===== config.mk =====
export PLATFORM = ihp-sg13g2
export DESIGN_NAME = model_encoder_ctrl
export DESIGN_NICKNAME = d
export VERILOG_FILES = /design/src/rtl/model_encoder_ctrl.sv
export SDC_FILE = /design/constraint.sdc
export NUM_CORES = 1
export LEC_CHECK = 0
export BUFFER_PORTS_ARGS = -buffer_cell sg13g2_buf_2
export CORE_AREA = 24 24 109 112
export DETAILED_ROUTE_END_ITERATION = 6
export DIE_AREA = 0 0 133 136
export HOLD_SLACK_MARGIN = 0.05
export SETUP_SLACK_MARGIN = 0.1
export SLEW_MARGIN = 20
export SYNTH_ARGS = -nofsm -noshare
export SYNTH_HDL_FRONTEND = slang
export SYNTH_SLANG_ARGS = --single-unit
export TNS_END_PERCENT = 100

===== constraint.sdc =====
create_clock -name clk -period 2.8 [get_ports clk]
set_input_delay 0.14 -clock clk [delete_from_list [all_inputs] [get_ports clk]]
set_output_delay 0.14 -clock clk [all_outputs]
set_load 0.01 [all_outputs]

===== src/rtl/model_encoder_ctrl.sv =====
// Sequencer for the big-encoder datapath: unpacks a word-wide weight stream
// into the serial copy/k interface, gates inference until a full weight image
// is loaded, and tracks in-flight samples with a valid shift pipeline.
module model_encoder_ctrl #(
    parameter int WEIGHTS_B = 61616,
    parameter int SW        = 8,
    parameter int PIPE_LAT  = 3
) (
    input  logic                              clk,
    input  logic                              rst,
    input  logic                              load_start,
    input  logic                              w_valid,
    input  logic [SW-1:0]                     w_data,
    output logic                              w_ready,
    output logic                              copy,
    output logic                              k,
    output logic                              weights_ok,
    output logic                              load_busy,
    output logic                              load_done,
    input  logic                              in_valid,
    output logic                              in_ready,
    output logic                              out_valid,
    output logic [$clog2(PIPE_LAT+1)-1:0]     inflight
);

    localparam int CNT_W = $clog2(WEIGHTS_B + 1);
    localparam int INF_W = $clog2(PIPE_LAT + 1);
    localparam int BIT_W = (SW > 1) ? $clog2(SW) : 1;

    typedef enum logic [2:0] {IDLE, DRAIN, WAIT_W, SHIFT, DONE} state_t;

    state_t              state;
    state_t              state_nx;
    logic [SW-1:0]       word;
    logic [CNT_W-1:0]    bits_left;
    logic [BIT_W-1:0]    bit_idx;
    logic [PIPE_LAT-1:0] vs;
    logic                last_bit;
    logic                word_end;
    logic                start_bits;

    assign last_bit   = (bits_left == CNT_W'(1));
    assign word_end   = (bit_idx == BIT_W'(SW - 1));
    assign start_bits = (state_nx == WAIT_W) && ((state == IDLE) || (state == DRAIN));

    // Count of valid samples currently travelling through the encoder pipeline.
    always_comb begin
        inflight = '0;
        for (int unsigned i = 0; i < PIPE_LAT; i++) begin
            inflight = inflight + INF_W'(vs[i]);
        end
    end

    // State register.
    always_ff @(posedge clk) begin
        if (rst) begin
            state <= IDLE;
        end else begin
            state <= state_nx;
        end
    end

    // Next-state decode and state-derived handshake/shift outputs.
    always_comb begin
        state_nx  = state;
        w_ready   = 1'b0;
        copy      = 1'b0;
        k         = 1'b0;
        load_busy = 1'b1;
        load_done = 1'b0;
        in_ready  = 1'b0;
        out_valid = vs[PIPE_LAT-1];
        case (state)
            IDLE: begin
                load_busy = 1'b0;
                in_ready  = weights_ok & ~load_start;
                if (load_start) begin
                    state_nx = (inflight == '0) ? WAIT_W : DRAIN;
                end
            end
            DRAIN: begin
                if (inflight == '0) begin
                    state_nx = WAIT_W;
                end
            end
            WAIT_W: begin
                w_ready = 1'b1;
                if (w_valid) begin
                    state_nx = SHIFT;
                end
            end
            SHIFT: begin
                copy = 1'b1;
                k    = word[0];
                // The bit budget ends the load even part-way through a word.
                if (last_bit) begin
                    state_nx = DONE;
                end else if (word_end) begin
                    state_nx = WAIT_W;
                end
            end
            DONE: begin
                load_done = 1'b1;
                state_nx  = IDLE;
            end
            default: begin
                state_nx = IDLE;
            end
        endcase
    end

    // Weight word unpacking, bit budget and image-complete flag.
    always_ff @(posedge clk) begin
        if (rst) begin
            word       <= '0;
            bits_left  <= '0;
            bit_idx    <= '0;
            weights_ok <= 1'b0;
        end else begin
            if ((state == IDLE) && load_start) begin
                weights_ok <= 1'b0;
            end else if ((state == SHIFT) && last_bit) begin
                weights_ok <= 1'b1;
            end
            if (start_bits) begin
                bits_left <= CNT_W'(WEIGHTS_B);
            end
            if (w_ready && w_valid) begin
                word    <= w_data;
                bit_idx <= '0;
            end else if (state == SHIFT) begin
                word      <= word >> 1;
                bits_left <= bits_left - CNT_W'(1);
                bit_idx   <= bit_idx + BIT_W'(1);
            end
        end
    end

    // Valid pipeline mirroring the encoder's register stages.
    always_ff @(posedge clk) begin
        if (rst) begin
            vs <= '0;
        end else begin
            vs[0] <= in_valid & in_ready;
            for (int unsigned i = 1; i < PIPE_LAT; i++) begin
                vs[i] <= vs[i-1];
            end
        end
    end

    // Weights must never move while a sample is inside the encoder.
    a_no_copy_inflight: assert property (@(posedge clk) disable iff (rst)
        !(copy && (inflight != '0)));

endmodule


===== ihp-sg13g2_excerpts/config.mk =====
# From ihp-sg13g2/config.mk (excerpt)
# A value set with ?= is a default, which the design's own settings replace.
export DONT_USE_CELLS += \
sg13g2_lgcp_1 \
sg13g2_sighold \
sg13g2_slgcp_1 \
sg13g2_dfrbp_2
export MIN_ROUTING_LAYER    ?= Metal2
export MAX_ROUTING_LAYER    ?= Metal5

===== ihp-sg13g2_excerpts/tech.lef =====
# From ihp-sg13g2/lef/sg13g2_tech.lef (excerpt)
LAYER Metal2
  TYPE ROUTING ;
  DIRECTION VERTICAL ;
  PITCH 0.48 ;
  WIDTH 0.20 ;
END Metal2
LAYER Metal3
  TYPE ROUTING ;
  DIRECTION HORIZONTAL ;
  PITCH 0.42 ;
  WIDTH 0.20 ;
END Metal3
LAYER Metal4
  TYPE ROUTING ;
  DIRECTION VERTICAL ;
  PITCH 0.48 ;
  WIDTH 0.20 ;
END Metal4
LAYER Metal5
  TYPE ROUTING ;
  DIRECTION HORIZONTAL ;
  PITCH 0.42 ;
  WIDTH 0.20 ;
END Metal5
# From ihp-sg13g2/lef/sg13g2_stdcell.lef (excerpt)
SITE CoreSite
  CLASS CORE ;
  SIZE 0.48 BY 3.78 ;
END CoreSite

===== ihp-sg13g2_excerpts/setRC.tcl =====
# From ihp-sg13g2/setRC.tcl (excerpt)
# kohm/um and pF/um, for estimates until the routed wires are extracted.
set_layer_rc -layer Metal2 -resistance 2.53519E-03 -capacitance 1.69121E-04
set_layer_rc -layer Metal3 -resistance 1.54329E-03 -capacitance 1.82832E-04
set_layer_rc -layer Metal4 -resistance 6.31424E-04 -capacitance 1.66454E-04
set_layer_rc -layer Metal5 -resistance 6.84051E-04 -capacitance 8.57431E-05
set_wire_rc -signal -resistance 2.07259E-03 -capacitance 1.73072E-04
set_wire_rc -clock -resistance 2.48603E-03 -capacitance 1.44812E-04

===== ihp-sg13g2_excerpts/cells.lib =====
/* Parts of the Liberty data used for synthesis and timing (excerpt, values as in the source).
   Cells: for some kinds of gate, the type with the most total area after synthesis of the first
   run. Some cells of the worst setup path after layout of the first run are included. Delay tables
   are given for some arcs of that path, cut to the rows and columns near its slews and loads.
   Further tables are examples, with their first few index points only. Other cells, attributes and
   tables are omitted. */
/* ihp-sg13g2/lib/sg13g2_stdcell_typ_1p20V_25C.lib */
library (sg13g2_stdcell_typ_1p20V_25C) {
  delay_model : table_lookup;
  capacitive_load_unit (1,pf);
  leakage_power_unit : "1pW";
  time_unit : "1ns";
  voltage_unit : "1V";
  nom_temperature : 25;
  nom_voltage : 1.2;
  operating_conditions (sg13g2_stdcell_typ_1p20V_25C) {
    process : 1;
    temperature : 25;
    voltage : 1.2;
  }
  lu_table_template (TIMING_DELAY_7x7ds1) {
    variable_1 : input_net_transition;
    variable_2 : total_output_net_capacitance;
  }
  power_lut_template (passive_POWER_7x1ds1) {
    variable_1 : input_transition_time;
  }
  cell (sg13g2_a21oi_1) {
    area : 9.072;
    cell_leakage_power : 114.477;
    pin (Y) {
      direction : "output";
      function : "!((A1*A2)+B1)";
    }
    pin (A1) {
      direction : "input";
      capacitance : 0.00301392;
    }
    pin (A2) {
      direction : "input";
      capacitance : 0.00304949;
    }
    pin (B1) {
      direction : "input";
      capacitance : 0.00287829;
    }
  }
  cell (sg13g2_and2_1) {
    area : 9.072;
    pin (X) {
      direction : "output";
      function : "(A*B)";
      timing () {
        related_pin : "B";
        timing_sense : positive_unate;
        timing_type : combinational;
        cell_rise (TIMING_DELAY_7x7ds1) {
          index_1 ("0.0966, 0.174");
          index_2 ("0.001, 0.0234, 0.039");
          values ( \
            "0.101782, 0.171414, 0.21506", \
            "0.12286, 0.19369, 0.237393" \
          );
        }
      }
    }
    pin (A) {
      direction : "input";
      capacitance : 0.00254256;
    }
    pin (B) {
      direction : "input";
      capacitance : 0.00253612;
    }
  }
  cell (sg13g2_buf_1) {
    area : 7.2576;
    pin (X) {
      direction : "output";
      function : "A";
      timing () {
        related_pin : "A";
        timing_sense : positive_unate;
        timing_type : combinational;
        cell_rise (TIMING_DELAY_7x7ds1) {
          index_1 ("0.0966, 0.174, 0.3294");
          index_2 ("0.0234, 0.039");
          values ( \
            "0.149228, 0.192875", \
            "0.170779, 0.214343", \
            "0.202704, 0.246186" \
          );
        }
      }
    }
    pin (A) {
      direction : "input";
      capacitance : 0.00226339;
    }
  }
  cell (sg13g2_buf_2) {
    area : 9.072;
    pin (X) {
      direction : "output";
      function : "A";
      timing () {
        related_pin : "A";
        timing_sense : positive_unate;
        timing_type : combinational;
        cell_rise (TIMING_DELAY_7x7ds1) {
          index_1 ("0.0186, 0.0966");
          index_2 ("0.001, 0.0468");
          values ( \
            "0.0560683, 0.126202", \
            "0.0935084, 0.164723" \
          );
        }
      }
    }
    pin (A) {
      direction : "input";
      capacitance : 0.00261926;
    }
  }
  cell (sg13g2_dfrbpq_1) {
    area : 48.9888;
    cell_leakage_power : 510.516;
    pin (Q) {
      direction : "output";
      function : "IQ";
      timing () {
        related_pin : "CLK";
        timing_sense : non_unate;
        timing_type : rising_edge;
        cell_rise (TIMING_DELAY_7x7ds1) {
          index_1 ("0.0186, 0.0966, 0.174");
          index_2 ("0.0234, 0.039, 0.0648");
          values ( \
            "0.221556, 0.264872, 0.336742", \
            "0.259702, 0.303134, 0.374646", \
            "0.28525, 0.328671, 0.400172" \
          );
        }
      }
    }
    pin (CLK) {
      direction : "input";
      capacitance : 0.00276968;
      internal_power () {
        rise_power (passive_POWER_7x1ds1) {
          index_1 ("0.0186, 0.0966");
          values ( \
            "0.0110468, 0.0106605" \
          );
        }
      }
    }
    pin (D) {
      direction : "input";
      capacitance : 0.00141962;
    }
    pin (RESET_B) {
      direction : "input";
      capacitance : 0.00508666;
    }
    ff (IQ,IQN) {
      clear : "RESET_B'";
      clocked_on : "CLK";
      next_state : "D";
    }
  }
  cell (sg13g2_inv_1) {
    area : 5.4432;
    pin (Y) {
      direction : "output";
      function : "!(A)";
      timing () {
        related_pin : "A";
        timing_sense : negative_unate;
        timing_type : combinational;
        cell_rise (TIMING_DELAY_7x7ds1) {
          index_1 ("0.174, 0.3294");
          index_2 ("0.001, 0.0234, 0.039, 0.0648");
          values ( \
            "0.0494593, 0.16103, 0.211237, 0.285953", \
            "0.06145, 0.213087, 0.276414, 0.363301" \
          );
        }
      }
    }
    pin (A) {
      direction : "input";
      capacitance : 0.00286745;
    }
  }
  cell (sg13g2_nand3b_1) {
    area : 12.7008;
    pin (Y) {
      direction : "output";
      function : "!(!A_N*B*C)";
      timing () {
        related_pin : "B";
        timing_sense : negative_unate;
        timing_type : combinational;
        cell_fall (TIMING_DELAY_7x7ds1) {
          index_1 ("0.0186, 0.0966, 0.174");
          index_2 ("0.0234, 0.039");
          values ( \
            "0.19242, 0.285745", \
            "0.225939, 0.319727", \
            "0.25704, 0.352557" \
          );
        }
      }
    }
    pin (A_N) {
      direction : "input";
      capacitance : 0.00222256;
    }
    pin (B) {
      direction : "input";
      capacitance : 0.00297309;
    }
    pin (C) {
      direction : "input";
      capacitance : 0.00298984;
    }
  }
  cell (sg13g2_nor2_1) {
    area : 7.2576;
    cell_leakage_power : 82.9235;
    pin (Y) {
      direction : "output";
      function : "!(A+B)";
    }
    pin (A) {
      direction : "input";
      capacitance : 0.00304068;
    }
    pin (B) {
      direction : "input";
      capacitance : 0.00291906;
    }
  }
  cell (sg13g2_xor2_1) {
    area : 14.5152;
    cell_leakage_power : 184.817;
    pin (X) {
      direction : "output";
      function : "(A^B)";
    }
    pin (A) {
      direction : "input";
      capacitance : 0.00574527;
    }
    pin (B) {
      direction : "input";
      capacitance : 0.00513561;
    }
  }
}

# Yosys cells after proc, flatten, opt, wreduce, memory -nomap -nowiden
# Index checks and enable logic that the tools add are counted.
# totals
register_bits	34
input_bits	13
output_inout_bits	10
# op_classes
muxes	18
reduce_logical	10
n_addsub	4
n_eq_ne	7
bitwise	3
# op_table
cell	count
$mux 16	3
$eq 16x1->1 const B	1
$mux 8	2
$sub 16x1->16 const B	1
$mux 3	5
$pmux 3 s4	1
$eq 3x2->1 const B	3
$eq 3x3->1 const B	2
$mux 1	6
$logic_and 1x1->1	4
$reduce_or 2->1	2
$add 3x1->3 const B	1
$eq 3x1->1 const B	1
$logic_not 3->1	1
$add 1x1->2	1
$add 2x1->2	1
$and 1x1->1	2
$logic_not 2->1	1
$mux 2	1
$reduce_bool 2->1	1
$logic_or 1x1->1	1
$not 1->1	1

# Longest topological paths before layout
# Gate-level depths: netlist of the first run.
# logic_depth
word_depth	11
mapped_depth	7
depth_no_buf	5

# Worst setup path before layout of the first run
# Ideal clock, no wire load.
# synth_path
kind	reg-to-reg
from	register state[1]
to	register bits_left[11]
t_required_ns	2.681
slack_ns	1.663
setup_ns	0.119
path_buffers	2
path_stages_with_launch	8
t_arrival_ns	1.018
path_cell_list	dfrbpq_1 -> buf_8 -> nand3b_1 -> buf_4 -> nor4_2 -> nand3_1 -> or2_1 -> a21o_1
# synth_via
elab_chain_len	8
# synth_rtl
item	line_no	rtl
from (decl)	32	state_t state;
from (signal assigned)	59	state <= state_nx;
$mux 3	98	end else if (word_end) begin
$mux 3	96	if (last_bit) begin
$pmux 3 s4	73	case (state)
$eq 3x2->1	44	assign start_bits = (state_nx == WAIT_W) && ((state == IDLE) || (state == DRAIN));
$logic_and 1x1->1	44	
$mux 16	125	if (start_bits) begin
$mux 16	131	end else if (state == SHIFT) begin
$mux 16 (*)	128	if (w_ready && w_valid) begin
to (signal assigned)	126	bits_left <= CNT_W'(WEIGHTS_B);
to (signal assigned)	133	bits_left <= bits_left - CNT_W'(1);
to (decl)	35	logic [CNT_W-1:0] bits_left;
# Every way passes the cells marked *; elsewhere a longest branch is shown, timed or not.
# A chain may end at the register's enable or synchronous reset.

# Worst setup path after layout of the first run
# layout_path
from	register state[1]
to	output k
# layout_via
elab_chain_len	2
# layout_rtl
item	line_no	rtl
$eq 3x2->1	73	
$mux 1	73	
to (decl)	16	output logic k,
# No other way between the ends.

# Cells and area after synthesis of the first run, for the excerpt's cell types
# synth_cells_by_type
cell	count	area_um2
dfrbpq_1	34	1665.6
a21oi_1	18	163.3
nor2_1	20	145.2
xor2_1	6	87.1
nand3b_1	4	50.8
inv_1	7	38.1
buf_1	5	36.3
and2_1	2	18.1
types not in the excerpt (22)	83	934.1
all cells	179	3138.6

# Worst setup path after layout of the first run, arc by arc
# Loads are pin plus wire capacitance. Wire resistance can move a delay away from a plain table lookup.
# layout_path_start
kind	reg-to-output
launch_clk_at_ns	0.2201
# layout_path_arcs
cell	pins	edge_in_out	wire_delay_in_ns	in_slew_ns	output_load_pF	cell_delay_ns	t_out_ns
dfrbpq_1	CLK to Q	rise to rise	0.0000	0.0415	0.0322	0.2569	0.4770
nand3b_1	B to Y	rise to fall	0.0003	0.1358	0.0271	0.2637	0.7411
inv_1	A to Y	fall to rise	0.0003	0.2449	0.0360	0.2297	0.9712
buf_1	A to X	rise to rise	0.0006	0.1888	0.0343	0.2041	1.1758
and2_1	B to X	rise to rise	0.0002	0.1460	0.0047	0.1269	1.3029
buf_2	A to X	rise to rise	0.0000	0.0349	0.0143	0.0842	1.3872
# layout_path_end
t_arrival_ns	1.3874
t_required_ns	2.6600
slack_ns	1.2726

==> run metrics, run 1 <==
fraction of the yosys area taken by sequential cells=0.531; cell family with the largest share of critical-path delay=buffers and inverters; number of DRC violations after detailed routing=0; number of cells produced by synthesis=179; detailed-routed wire length on Metal3=2.29 mm; cell area power density=270 nW/um^2; number of hold violations in the final report=0; length of routed Metal4 wiring=roughly 29 um; Post-Route Setup TNS=0 ps; share of the clock period used by the worst path after layout=0.545; DRT Pass-1 Iters=4; total of fill cells in the finished design=415; setup repair after global routing missed its margin=false; Synth Area per Inst=roughly 18 um^2; Overflow after GRT=0; routed length on Metal2=2.70 mm; post-CTS repair timing setup buffer count=0; layout-stage area growth over the synthesis result=17.7%; total number of placement rows=22; gp weighted congestion=0.506; CP Launch Type=register; slew margin rel.=0.852; die height=136 um; critical path cell sequence=nand3b_1, inv_1, buf_1, and2_1, buf_2; least setup slack across all paths after layout=1270 ps; Max stage delay cell, worst path=dfrbpq_1; Post-layout nets=257; CP bufs+invs=3; area of the die=18100 um^2; Via Count=1345; reg2reg setup slack=1370 ps; Post-Route Skew=5.40 ps; end of the worst register-to-register path=word[7]; clock transition at the registers of the reported paths=40 ps; pin count of the biggest net entering global routing=9; HP Class=input pin to register; number of tap instances=0; arrival time of data at the critical path endpoint=1390 ps; final count of pins violating max slew=0; hold path endpoint=word[6]; post-DP HPWL=between 3 and 4 mm; final wirelength=5.02 mm; drt initial violations=65; number of buffers between clock root and the deepest sink=2; port buffer count=22; startpoint-to-endpoint class of the critical path=register to output port; fraction of layout cells with a size suffix above 1=0.149; time the worst path needs with I/O delays and setup=1530 ps; actual slew at the worst max-slew pin=371 ps; number of different library cells in the post-synthesis netlist=30; stage delay of the slowest cell on the critical path=about 260 ps; startpoint of the worst register-to-register path=state[1]; root buffer cell=buf_4; worst reg-to-reg path cell count=6; total track usage=0.0421; total chip power=999 uW; number of synthesized register bits=34; Floorplan Core Area=7070 um^2; clock latency on the worst-skew pair=220 ps; Setup crit start=state[1]; post-route antenna net violation count=0; TritonCTS Sinks=34; total CTS buffers=9; effective utilization at floorplan=0.444; worst hold start=rst; top cells by area, synth=dfrbpq_1 (53%), a21oi_1 (5.2%), nor2_1 (4.6%), nor3_1 (3.8%), a22oi_1 (3.1%); Post-Syn Area=between 3000 and 4000 um^2; maximum ir drop on the vdd rail=1.09 mV; required time at the worst-slack endpoint=2660 ps; Layout Cells excl Fill=around 250; number of instances resized during post-cts repair=0; endpoint type of the worst setup path=output port; largest fanout of any net on the critical path=8; placed insts=~230; P_leak=between 200 and 250 nW; flip-flop cell with the highest count after synthesis=dfrbpq_1; most common cell in the synthesized netlist=dfrbpq_1; Vias per Instance=roughly 5.4; number of antenna violations at the first check in global routing=0; CTS H-tree depth=3; global-route wire length before repair=8.42 mm; Diodes inserted=0; area share of the largest cell type after synthesis=0.531; cell type with the largest total area after synthesis=dfrbpq_1; dpl ws=between 1000 and 1500 ps; CTS tree=done; total of hold buffers inserted after clock tree synthesis=0; number of primary I/O pins=23; result of the run=completed; drt wl/cell=roughly 20 um; commonest cells in the synthesized netlist=dfrbpq_1 (34), nor2_1 (20), a21oi_1 (18); vias in the first global route=1457; die outline width=133 um; Hold Path Depth=2; maximum clock frequency=655 MHz; reported max-cap violation count=0; total of endpoints with negative setup slack in the final report=0; Synth warnings=1; number of max-fanout violations in the final report=0
## power by group
part           switching, mW  total, mW  internal (mW)
Sequential            0.0111      0.690          0.678
Combinational         0.0381     0.0642         0.0260
Clock                  0.121      0.245          0.124
Total                  0.170      0.999          0.829
## cell type report
type | count | area [um^2] | area share
clock buffers | 9 | 131 | 0.0353
clock inverters | 6 | 32.7 | 0.00884
tie cells | 34 | 247 | 0.0668
flip-flops and latches | 34 | 1670 | 0.451
repair buffers | 30 | 258 | 0.0697
inverters | 7 | 38.1 | 0.0103
multi-input cells | 128 | 1320 | 0.358
## how the worst max path moves through the flow
stage / end / slack (ps) / depth (start not counted)
floorplan: bits_left[11] / 1660 / 7
global placement: word[7] / 1370 / 6
detailed placement: word[7] / 1390 / 6
CTS: k / 1260 / 5
global route: k / 1090 / 5
finish: k / 1270 / 5
## logic make-up (layout without fill, tap and decap cells)
logic type	count (synthesis)	after routing	share of synthesized area
buffers and inverters	16	52	0.0451
flip-flops	34	34	0.531
AO/OA/AOI/OAI	30	30	0.0959
XOR/XNOR	10	10	0.0462
other	1	34	0.00231
multiplexers	4	4	0.0231
AND/OR/NAND/NOR	84	84	0.257
## flip-flops by register name, summed over array words and instances (netlist names)
name	count
bits_left	16
bit_idx	3
weights_ok	1
word	8
state	3
vs	3
## metrics by stage
step / hold slack (ps) / cell area (um^2) / utilization
floorplan: 226 / 3380 / -
global placement: 289 / 3530 / 0.500
detailed placement: 292 / 3530 / 0.500
CTS: 68.9 / 3700 / 0.523
global route: 58.2 / 3700 / 0.523
finish: 70.4 / 3700 / 0.523
## routing by layer
metal,global-route usage,vias to the layer above,share of wire
Metal5,0,-,0
Metal2,0.104,589,0.54
Metal4,0,0,0.0058
Metal3,0.0688,4,0.46
Metal1,-,752,-
## placed cells by master (no fill, tap or decap), drive strengths merged
cell type  count
or4            1
nor4           8
tiehi         34
a22oi          9
nor2b          4
buf           39
dfrbpq        34
a21o           2
xnor2          4
and2           2
a221oi         1
nand3b         4
nor2          20
nand3          8
a21oi         18
nand2         11
mux2           4
nand2b         3
nand4          3
or2            4
inv           13
or3            3
nor3          13
xor2           6
No activity file was read; power rests on OpenSTA's default activity.
==> inputs of run 2 (changes only) <==
- clock period: 2.8 -> 1.46 ns (I/O delays scaled with it)
==> run metrics, run 2 (synthesized netlist as in run 1, its figures left out) <==
result of the run=completed (unchanged); reported net switching power=323 uW (was 170 uW); critical path cell sequence=nand3b_1, buf_1, nor4_2, nand3b_1, xor2_1, nor3_1 (was nand3b_1, inv_1, buf_1, and2_1, buf_2); DRT Pass-1 Iters=4 (unchanged); endpoint type of the worst setup path=register (was output port); Finished Core Util=0.545 (was 0.523); reg2reg setup slack=210 ps (was 1370 ps); area of the die=18100 um^2 (unchanged); Floorplan Core Area=7070 um^2 (unchanged); detailed-routed wire length on Metal3=2.37 mm (was 2.29 mm); arrival time of data at the critical path endpoint=1340 ps (was 1390 ps); final wirelength=5.04 mm (was 5.02 mm); number of DRC violations after detailed routing=0 (unchanged); vias in the first global route=1417 (was 1457); CP Launch Type=register (unchanged); busiest layer in global routing=Metal2 (unchanged); Overflow after GRT=0 (unchanged); cell area power density=500 nW/um^2 (was 270 nW/um^2); routed length on Metal2=2.65 mm (was 2.70 mm); Via Count=1384 (was 1345); end of the worst register-to-register path=bits_left[9] (was word[7]); setup repair after global routing missed its margin=true (was false); Internal Dissipation=1.60 mW (was 829 uW); time the worst path needs with I/O delays and setup=1250 ps; actual slew at the worst max-slew pin=348 ps (was 371 ps); CTS H-tree depth=3 (unchanged); least setup slack across all paths after layout=210 ps (was 1270 ps); layout-stage area growth over the synthesis result=22.7% (was 17.7%); global-route wire length before repair=8.19 mm (was 8.42 mm); post-DP HPWL=3.79 mm (was 3.80 mm); placed insts=239 (was 233); length of routed Metal4 wiring=18 um (was 29 um); pin count of the biggest net entering global routing=9 (unchanged); clock transition at the registers of the reported paths=40 ps (about the same); CTS tree=done (unchanged); drt initial violations=44 (was 65); startpoint-to-endpoint class of the critical path=register to register (was register to output port); die outline width=133 um (unchanged); final count of pins violating max slew=0 (unchanged); port buffer count=22 (unchanged); crit path to=bits_left[9] (was k); drt wl/cell=19.3 um (was 20.3 um); post-route antenna net violation count=0 (unchanged); part of the total power dissipated in the clock network=0.241 (was 0.245); startpoint of the worst register-to-register path=state[2] (was state[1]); maximum clock frequency=800 MHz; Post-Route Setup TNS=0 ps (unchanged); reported max-cap violation count=0 (unchanged); switching portion of total power=0.168 (was 0.170); required time at the worst-slack endpoint=1550 ps (was 2660 ps); Crit path top cell by count=nand3b_1; fraction of layout cells with a size suffix above 1=0.153 (was 0.149); depth of the critical timing path with buffers and inverters included=6 (was 5); commonest cells after routing, fill and taps aside=tiehi (34), dfrbpq_1 (33), buf_2 (23) (was dfrbpq_1 (34), tiehi (34), buf_2 (22)); CP bufs+invs=1 (was 3); number of tap instances=0 (unchanged); die height=136 um (unchanged); Metal2 global-route usage=0.0959 (was 0.104); Diodes inserted=0 (unchanged); slew margin rel.=0.861 (was 0.852); Layout Cells excl Fill=261 (was 248); combinational cell fraction of total power=0.072 (was 0.064); maximum ir drop on the vdd rail=3.83 mV (was 1.09 mV); P_leak=213 nW (was 223 nW); biggest registers after layout=bits_left x16, word x8 (unchanged); gp weighted congestion=0.510 (was 0.506); Reg with most FFs=bits_left (unchanged); worst reg-to-reg path cell count=6 (unchanged); total CTS buffers=9 (unchanged); HP Class=input pin to register (unchanged); total track usage=0.0411 (was 0.0421); flip-flop count of the largest register, all copies and words added=16 (unchanged); Vias per Instance=5.30 (was 5.42); number of antenna violations at the first check in global routing=0 (unchanged); number of max-fanout violations in the final report=0 (unchanged); share of the clock period used by the worst path after layout=0.856; Post-Route Skew=3.66 ps (was 5.40 ps); total of fill cells in the finished design=416 (was 415); total number of placement rows=22 (unchanged); routing usage on Metal3=0.0714 (was 0.0688); effective utilization at floorplan=0.444 (unchanged); largest fanout of any net on the critical path=7 (was 8); number of primary I/O pins=23 (unchanged); clock latency on the worst-skew pair=220 ps (about the same); Setup crit start=state[2] (was state[1]); number of buffers between clock root and the deepest sink=2 (unchanged); cell family with the largest share of critical-path delay=simple AND/OR/NAND/NOR gates (was buffers and inverters); total of endpoints with negative setup slack in the final report=0 (unchanged); stage delay of the slowest cell on the critical path=230 ps (was 260 ps); root buffer cell=buf_4 (unchanged); TritonCTS Sinks=34 (unchanged); Post-layout nets=270 (was 257); Max stage delay cell, worst path=dfrbpq_1 (unchanged); number of hold violations in the final report=0 (unchanged); most common cell after layout, fill and taps aside=tiehi; Seq pwr share=0.688 (was 0.691); Metal4 Use GR=0 (unchanged); dpl ws=168 ps (was 1390 ps)
run 2: what timing repair did:
action / in CTS / in global routing
setup buffers: 1 / 0
resized for setup: 1 / 2
hold buffers: 5 / 1
setup endpoints to repair: 2 / 7
hold endpoints to repair: 6 / 1
pin swaps: 1 / 1
run 2: worst min path at each step:
stage | startpoint | endpoint | slack, ps | cells past startpoint
floorplan | load_start | weights_ok | 160 | 1
global placement | in_valid | vs[0] | 240 | 3
detailed placement | in_valid | vs[0] | 240 | 3
CTS | w_data[1] | word[1] | 50 | 3
global route | w_data[3] | word[3] | 50 | 3
finish | w_data[6] | word[6] | 60 | 3
run 2: metal layers:
metal / vias to the layer above / share of wire
Metal1: 780 / -
Metal2: 599 / 0.53
Metal3: 5 / 0.47
Metal4: 0 / 0.0036
Metal5: - / 0
run 2: final cells by class:
cell class                 count  area (um^2)  area share
sequential                    34         1670       0.433
multi-input combinational    128         1320       0.344
timing repair buffer          43          408       0.106
tie                           34          247      0.0641
clock buffer                   9          131      0.0339
inverter                       7         39.9      0.0104
clock inverter                 6         32.7     0.00848
run 2: worst reg2reg max path: stages (launching register included):
cell and delay [ps]:
dfrbpq_1 230, nand3b_1 140, buf_1 100, nor4_2 230, nand3b_1 190, xor2_1 130
nor3_1 100
run 2: per-stage QoR:
step | hold slack, ps | power, mW | cell area [um^2]
CTS | 51.2 | 1.94 | 3830
floorplan | 159 | 1.43 | 3380
detailed placement | 237 | 1.46 | 3580
global placement | 236 | 1.46 | 3580
global route | 51.4 | 2.00 | 3850
finish | 64.2 | 1.93 | 3850
run 2: power by group through the flow:
stage          combinational [mW]  sequential [mW]  clock, mW
6_report                    0.138             1.32      0.464
5_1_grt                     0.156             1.33      0.522
4_1_cts                     0.137             1.32      0.482
3_5_place_dp                0.127             1.34          0
3_3_place_gp                0.126             1.34          0
2_1_floorplan              0.0953             1.33          0
==> inputs of run 3 (changes only) <==
- ABC_CLOCK_PERIOD_IN_PS: default -> 1460
- CORE_AREA: 24 24 109 112 -> 24 24 102 105
- DIE_AREA: 0 0 133 136 -> 0 0 126 129
- PLACE_DENSITY: default -> 0.82
==> run metrics, run 3 (synthesized netlist as in run 1, its figures left out) <==
total number of placement rows=20 (was 22); clock latency on the worst-skew pair=230 ps (was 220 ps); pin count of the biggest net entering global routing=9 (unchanged); clock transition at the registers of the reported paths=40 ps (about the same); drt wl/cell=20.3 um (was 19.3 um); critical path cell sequence=nand3b_1, buf_1, nand3b_1, nor4_1, mux2_1, nor2_1 (was nand3b_1, buf_1, nor4_2, nand3b_1, xor2_1, nor3_1); startpoint-to-endpoint class of the critical path=register to register (unchanged); Post-Route Hold Slack=63.0 ps (was 64.2 ps); number of antenna violations at the first check in global routing=0 (unchanged); total track usage=0.0496 (was 0.0411); worst reg-to-reg path cell count=6 (unchanged); post-DP HPWL=4.05 mm (was 3.79 mm); placed insts=240 (was 239); maximum ir drop on the vdd rail=5.20 mV (was 3.83 mV); reg2reg setup slack=240 ps (was 210 ps); Setup crit start=state[1] (was state[2]); Seq pwr share=0.686 (was 0.688); Post-Route Setup TNS=0 ps (unchanged); number of hold violations in the final report=0 (unchanged); post-route antenna net violation count=0 (unchanged); least setup slack across all paths after layout=242 ps (was 210 ps); total CTS buffers=9 (unchanged); die outline width=126 um (was 133 um); number of buffers between clock root and the deepest sink=2 (unchanged); most common cell after layout, fill and taps aside=tiehi (unchanged); number of DRC violations after detailed routing=0 (unchanged); Floorplan Core Area=5880 um^2 (was 7070 um^2); slew margin rel.=0.853 (was 0.861); area of the die=16300 um^2 (was 18100 um^2); startpoint of the worst register-to-register path=state[1] (was state[2]); number of tap instances=0 (unchanged); drt initial violations=73 (was 44); vias in the first global route=1438 (was 1417); dpl ws=163 ps (was 168 ps); Post-layout nets=272 (was 270); stage delay of the slowest cell on the critical path=230 ps (about the same); number of primary I/O pins=23 (unchanged); final count of pins violating max slew=0 (unchanged); flip-flop count of the largest register, all copies and words added=16 (unchanged); biggest registers after layout=bits_left x16, word x8 (unchanged); cell area power density=499 nW/um^2 (was 500 nW/um^2); actual slew at the worst max-slew pin=369 ps (was 348 ps); reported max-cap violation count=0 (unchanged); end of the worst register-to-register path=bits_left[7] (was bits_left[9]); placed cell area=3590 um^2 (was 3580 um^2); arrival time of data at the critical path endpoint=1320 ps (was 1340 ps); global-route wire length before repair=8.68 mm (was 8.19 mm); Hold Path Depth=3 (unchanged); maximum clock frequency=821 MHz (was 800 MHz); Post-Route Skew=4.87 ps (was 3.66 ps); share of the clock period used by the worst path after layout=0.834 (was 0.856); Via Count=1422 (was 1384); Max stage delay cell, worst path=dfrbpq_2 (was dfrbpq_1); hold path endpoint=word[2] (was word[6]); Vias per Instance=5.41 (was 5.30); CP Launch Type=register (unchanged); Layout Cells excl Fill=263 (was 261); Diodes inserted=0 (unchanged); total of endpoints with negative setup slack in the final report=0 (unchanged); time the worst path needs with I/O delays and setup=1220 ps (was 1250 ps); effective utilization at floorplan=0.534 (was 0.444); TritonCTS Sinks=34 (unchanged); required time at the worst-slack endpoint=1560 ps (was 1550 ps); CTS tree=done (unchanged); port buffer count=22 (unchanged); die height=129 um (was 136 um); HP Class=input pin to register (unchanged); result of the run=completed (unchanged); Internal Dissipation=1.60 mW (about the same); Crit path top cell by count=nand3b_1 (unchanged); Overflow after GRT=0 (unchanged); number of max-fanout violations in the final report=0 (unchanged); worst hold start=w_data[2] (was w_data[6]); combinational cell fraction of total power=0.072 (about the same); gp weighted congestion=0.523 (was 0.510); setup repair after global routing missed its margin=false (was true); DRT Pass-1 Iters=4 (unchanged); endpoint type of the worst setup path=register (unchanged); P_leak=142 nW (was 213 nW); total of fill cells in the finished design=300 (was 416); commonest cells after routing, fill and taps aside=tiehi (34), dfrbpq_1 (33), buf_2 (24) (was tiehi (34), dfrbpq_1 (33), buf_2 (23)); switching portion of total power=0.169 (was 0.168); root buffer cell=buf_4 (unchanged); layout-stage area growth over the synthesis result=23.2% (was 22.7%); fraction of layout cells with a size suffix above 1=0.156 (was 0.153); part of the total power dissipated in the clock network=0.242 (was 0.241); Reg with most FFs=bits_left (unchanged); area of all placed cells without fillers=3870 um^2 (was 3850 um^2); CTS H-tree depth=3 (unchanged); reported net switching power=327 uW (was 323 uW); final wirelength=5.33 mm (was 5.04 mm); largest fanout of any net on the critical path=8 (was 7)
==> run 3: power by group through the flow <==
| stage | Sequential [mW] | Combinational, mW | Clock [mW] |
|---|---|---|---|
| after floorplan | 1.33 | 0.0953 | 0 |
| after global placement | 1.34 | 0.126 | 0 |
| after detailed placement | 1.34 | 0.127 | 0 |
| after CTS | 1.32 | 0.137 | 0.477 |
| after global routing | 1.32 | 0.157 | 0.523 |
| final | 1.32 | 0.140 | 0.467 |
==> run 3: stage by stage <==
stage                util  total power, mW
floorplan               -             1.43
global placement    0.610             1.46
detailed placement  0.610             1.46
CTS                 0.656             1.94
global route        0.658             2.01
finish              0.658             1.93
==> run 3: worst max-delay path by stage <==
stage,end,cells after the start
finish,bits_left[7],6
global route,bits_left[7],6
CTS,bits_left[11],6
detailed placement,bits_left[11],5
global placement,bits_left[11],5
floorplan,bits_left[11],7
==> run 3: final cells by class <==
class | count | area [um^2] | share of cell area
clock buffer | 9 | 131 | 0.0338
clock inverter | 6 | 32.7 | 0.00845
inverter | 7 | 39.9 | 0.0103
multi-input combinational | 128 | 1320 | 0.343
sequential | 34 | 1670 | 0.431
tie | 34 | 247 | 0.0638
timing repair buffer | 45 | 425 | 0.110
==> run 3: routing by layer <==
metal	routed length, um	GRT usage
Metal4	159	0
Metal2	2910	0.137
Metal5	0	0
Metal3	2260	0.0700
==> run 3: worst max-delay path: cells and delay by family (launching register included) <==
| family | cells | cell delay, ps |
|---|---|---|
| and+or+nand+nor | 4 | 550 |
| muxes | 1 | 200 |
| buffers and inverters | 1 | 110 |
| DFF | 1 | 230 |
==> run 3: what timing repair did <==
item | 4_1_cts | 5_1_grt
hold buffers | 6 | 0
pin swaps | 1 | 1
setup buffers | 1 | 1
endpoints found under the hold margin | 6 | 0
endpoints found under the setup margin | 1 | 7
resized for setup | 0 | 2
gates cloned | 0 | 0
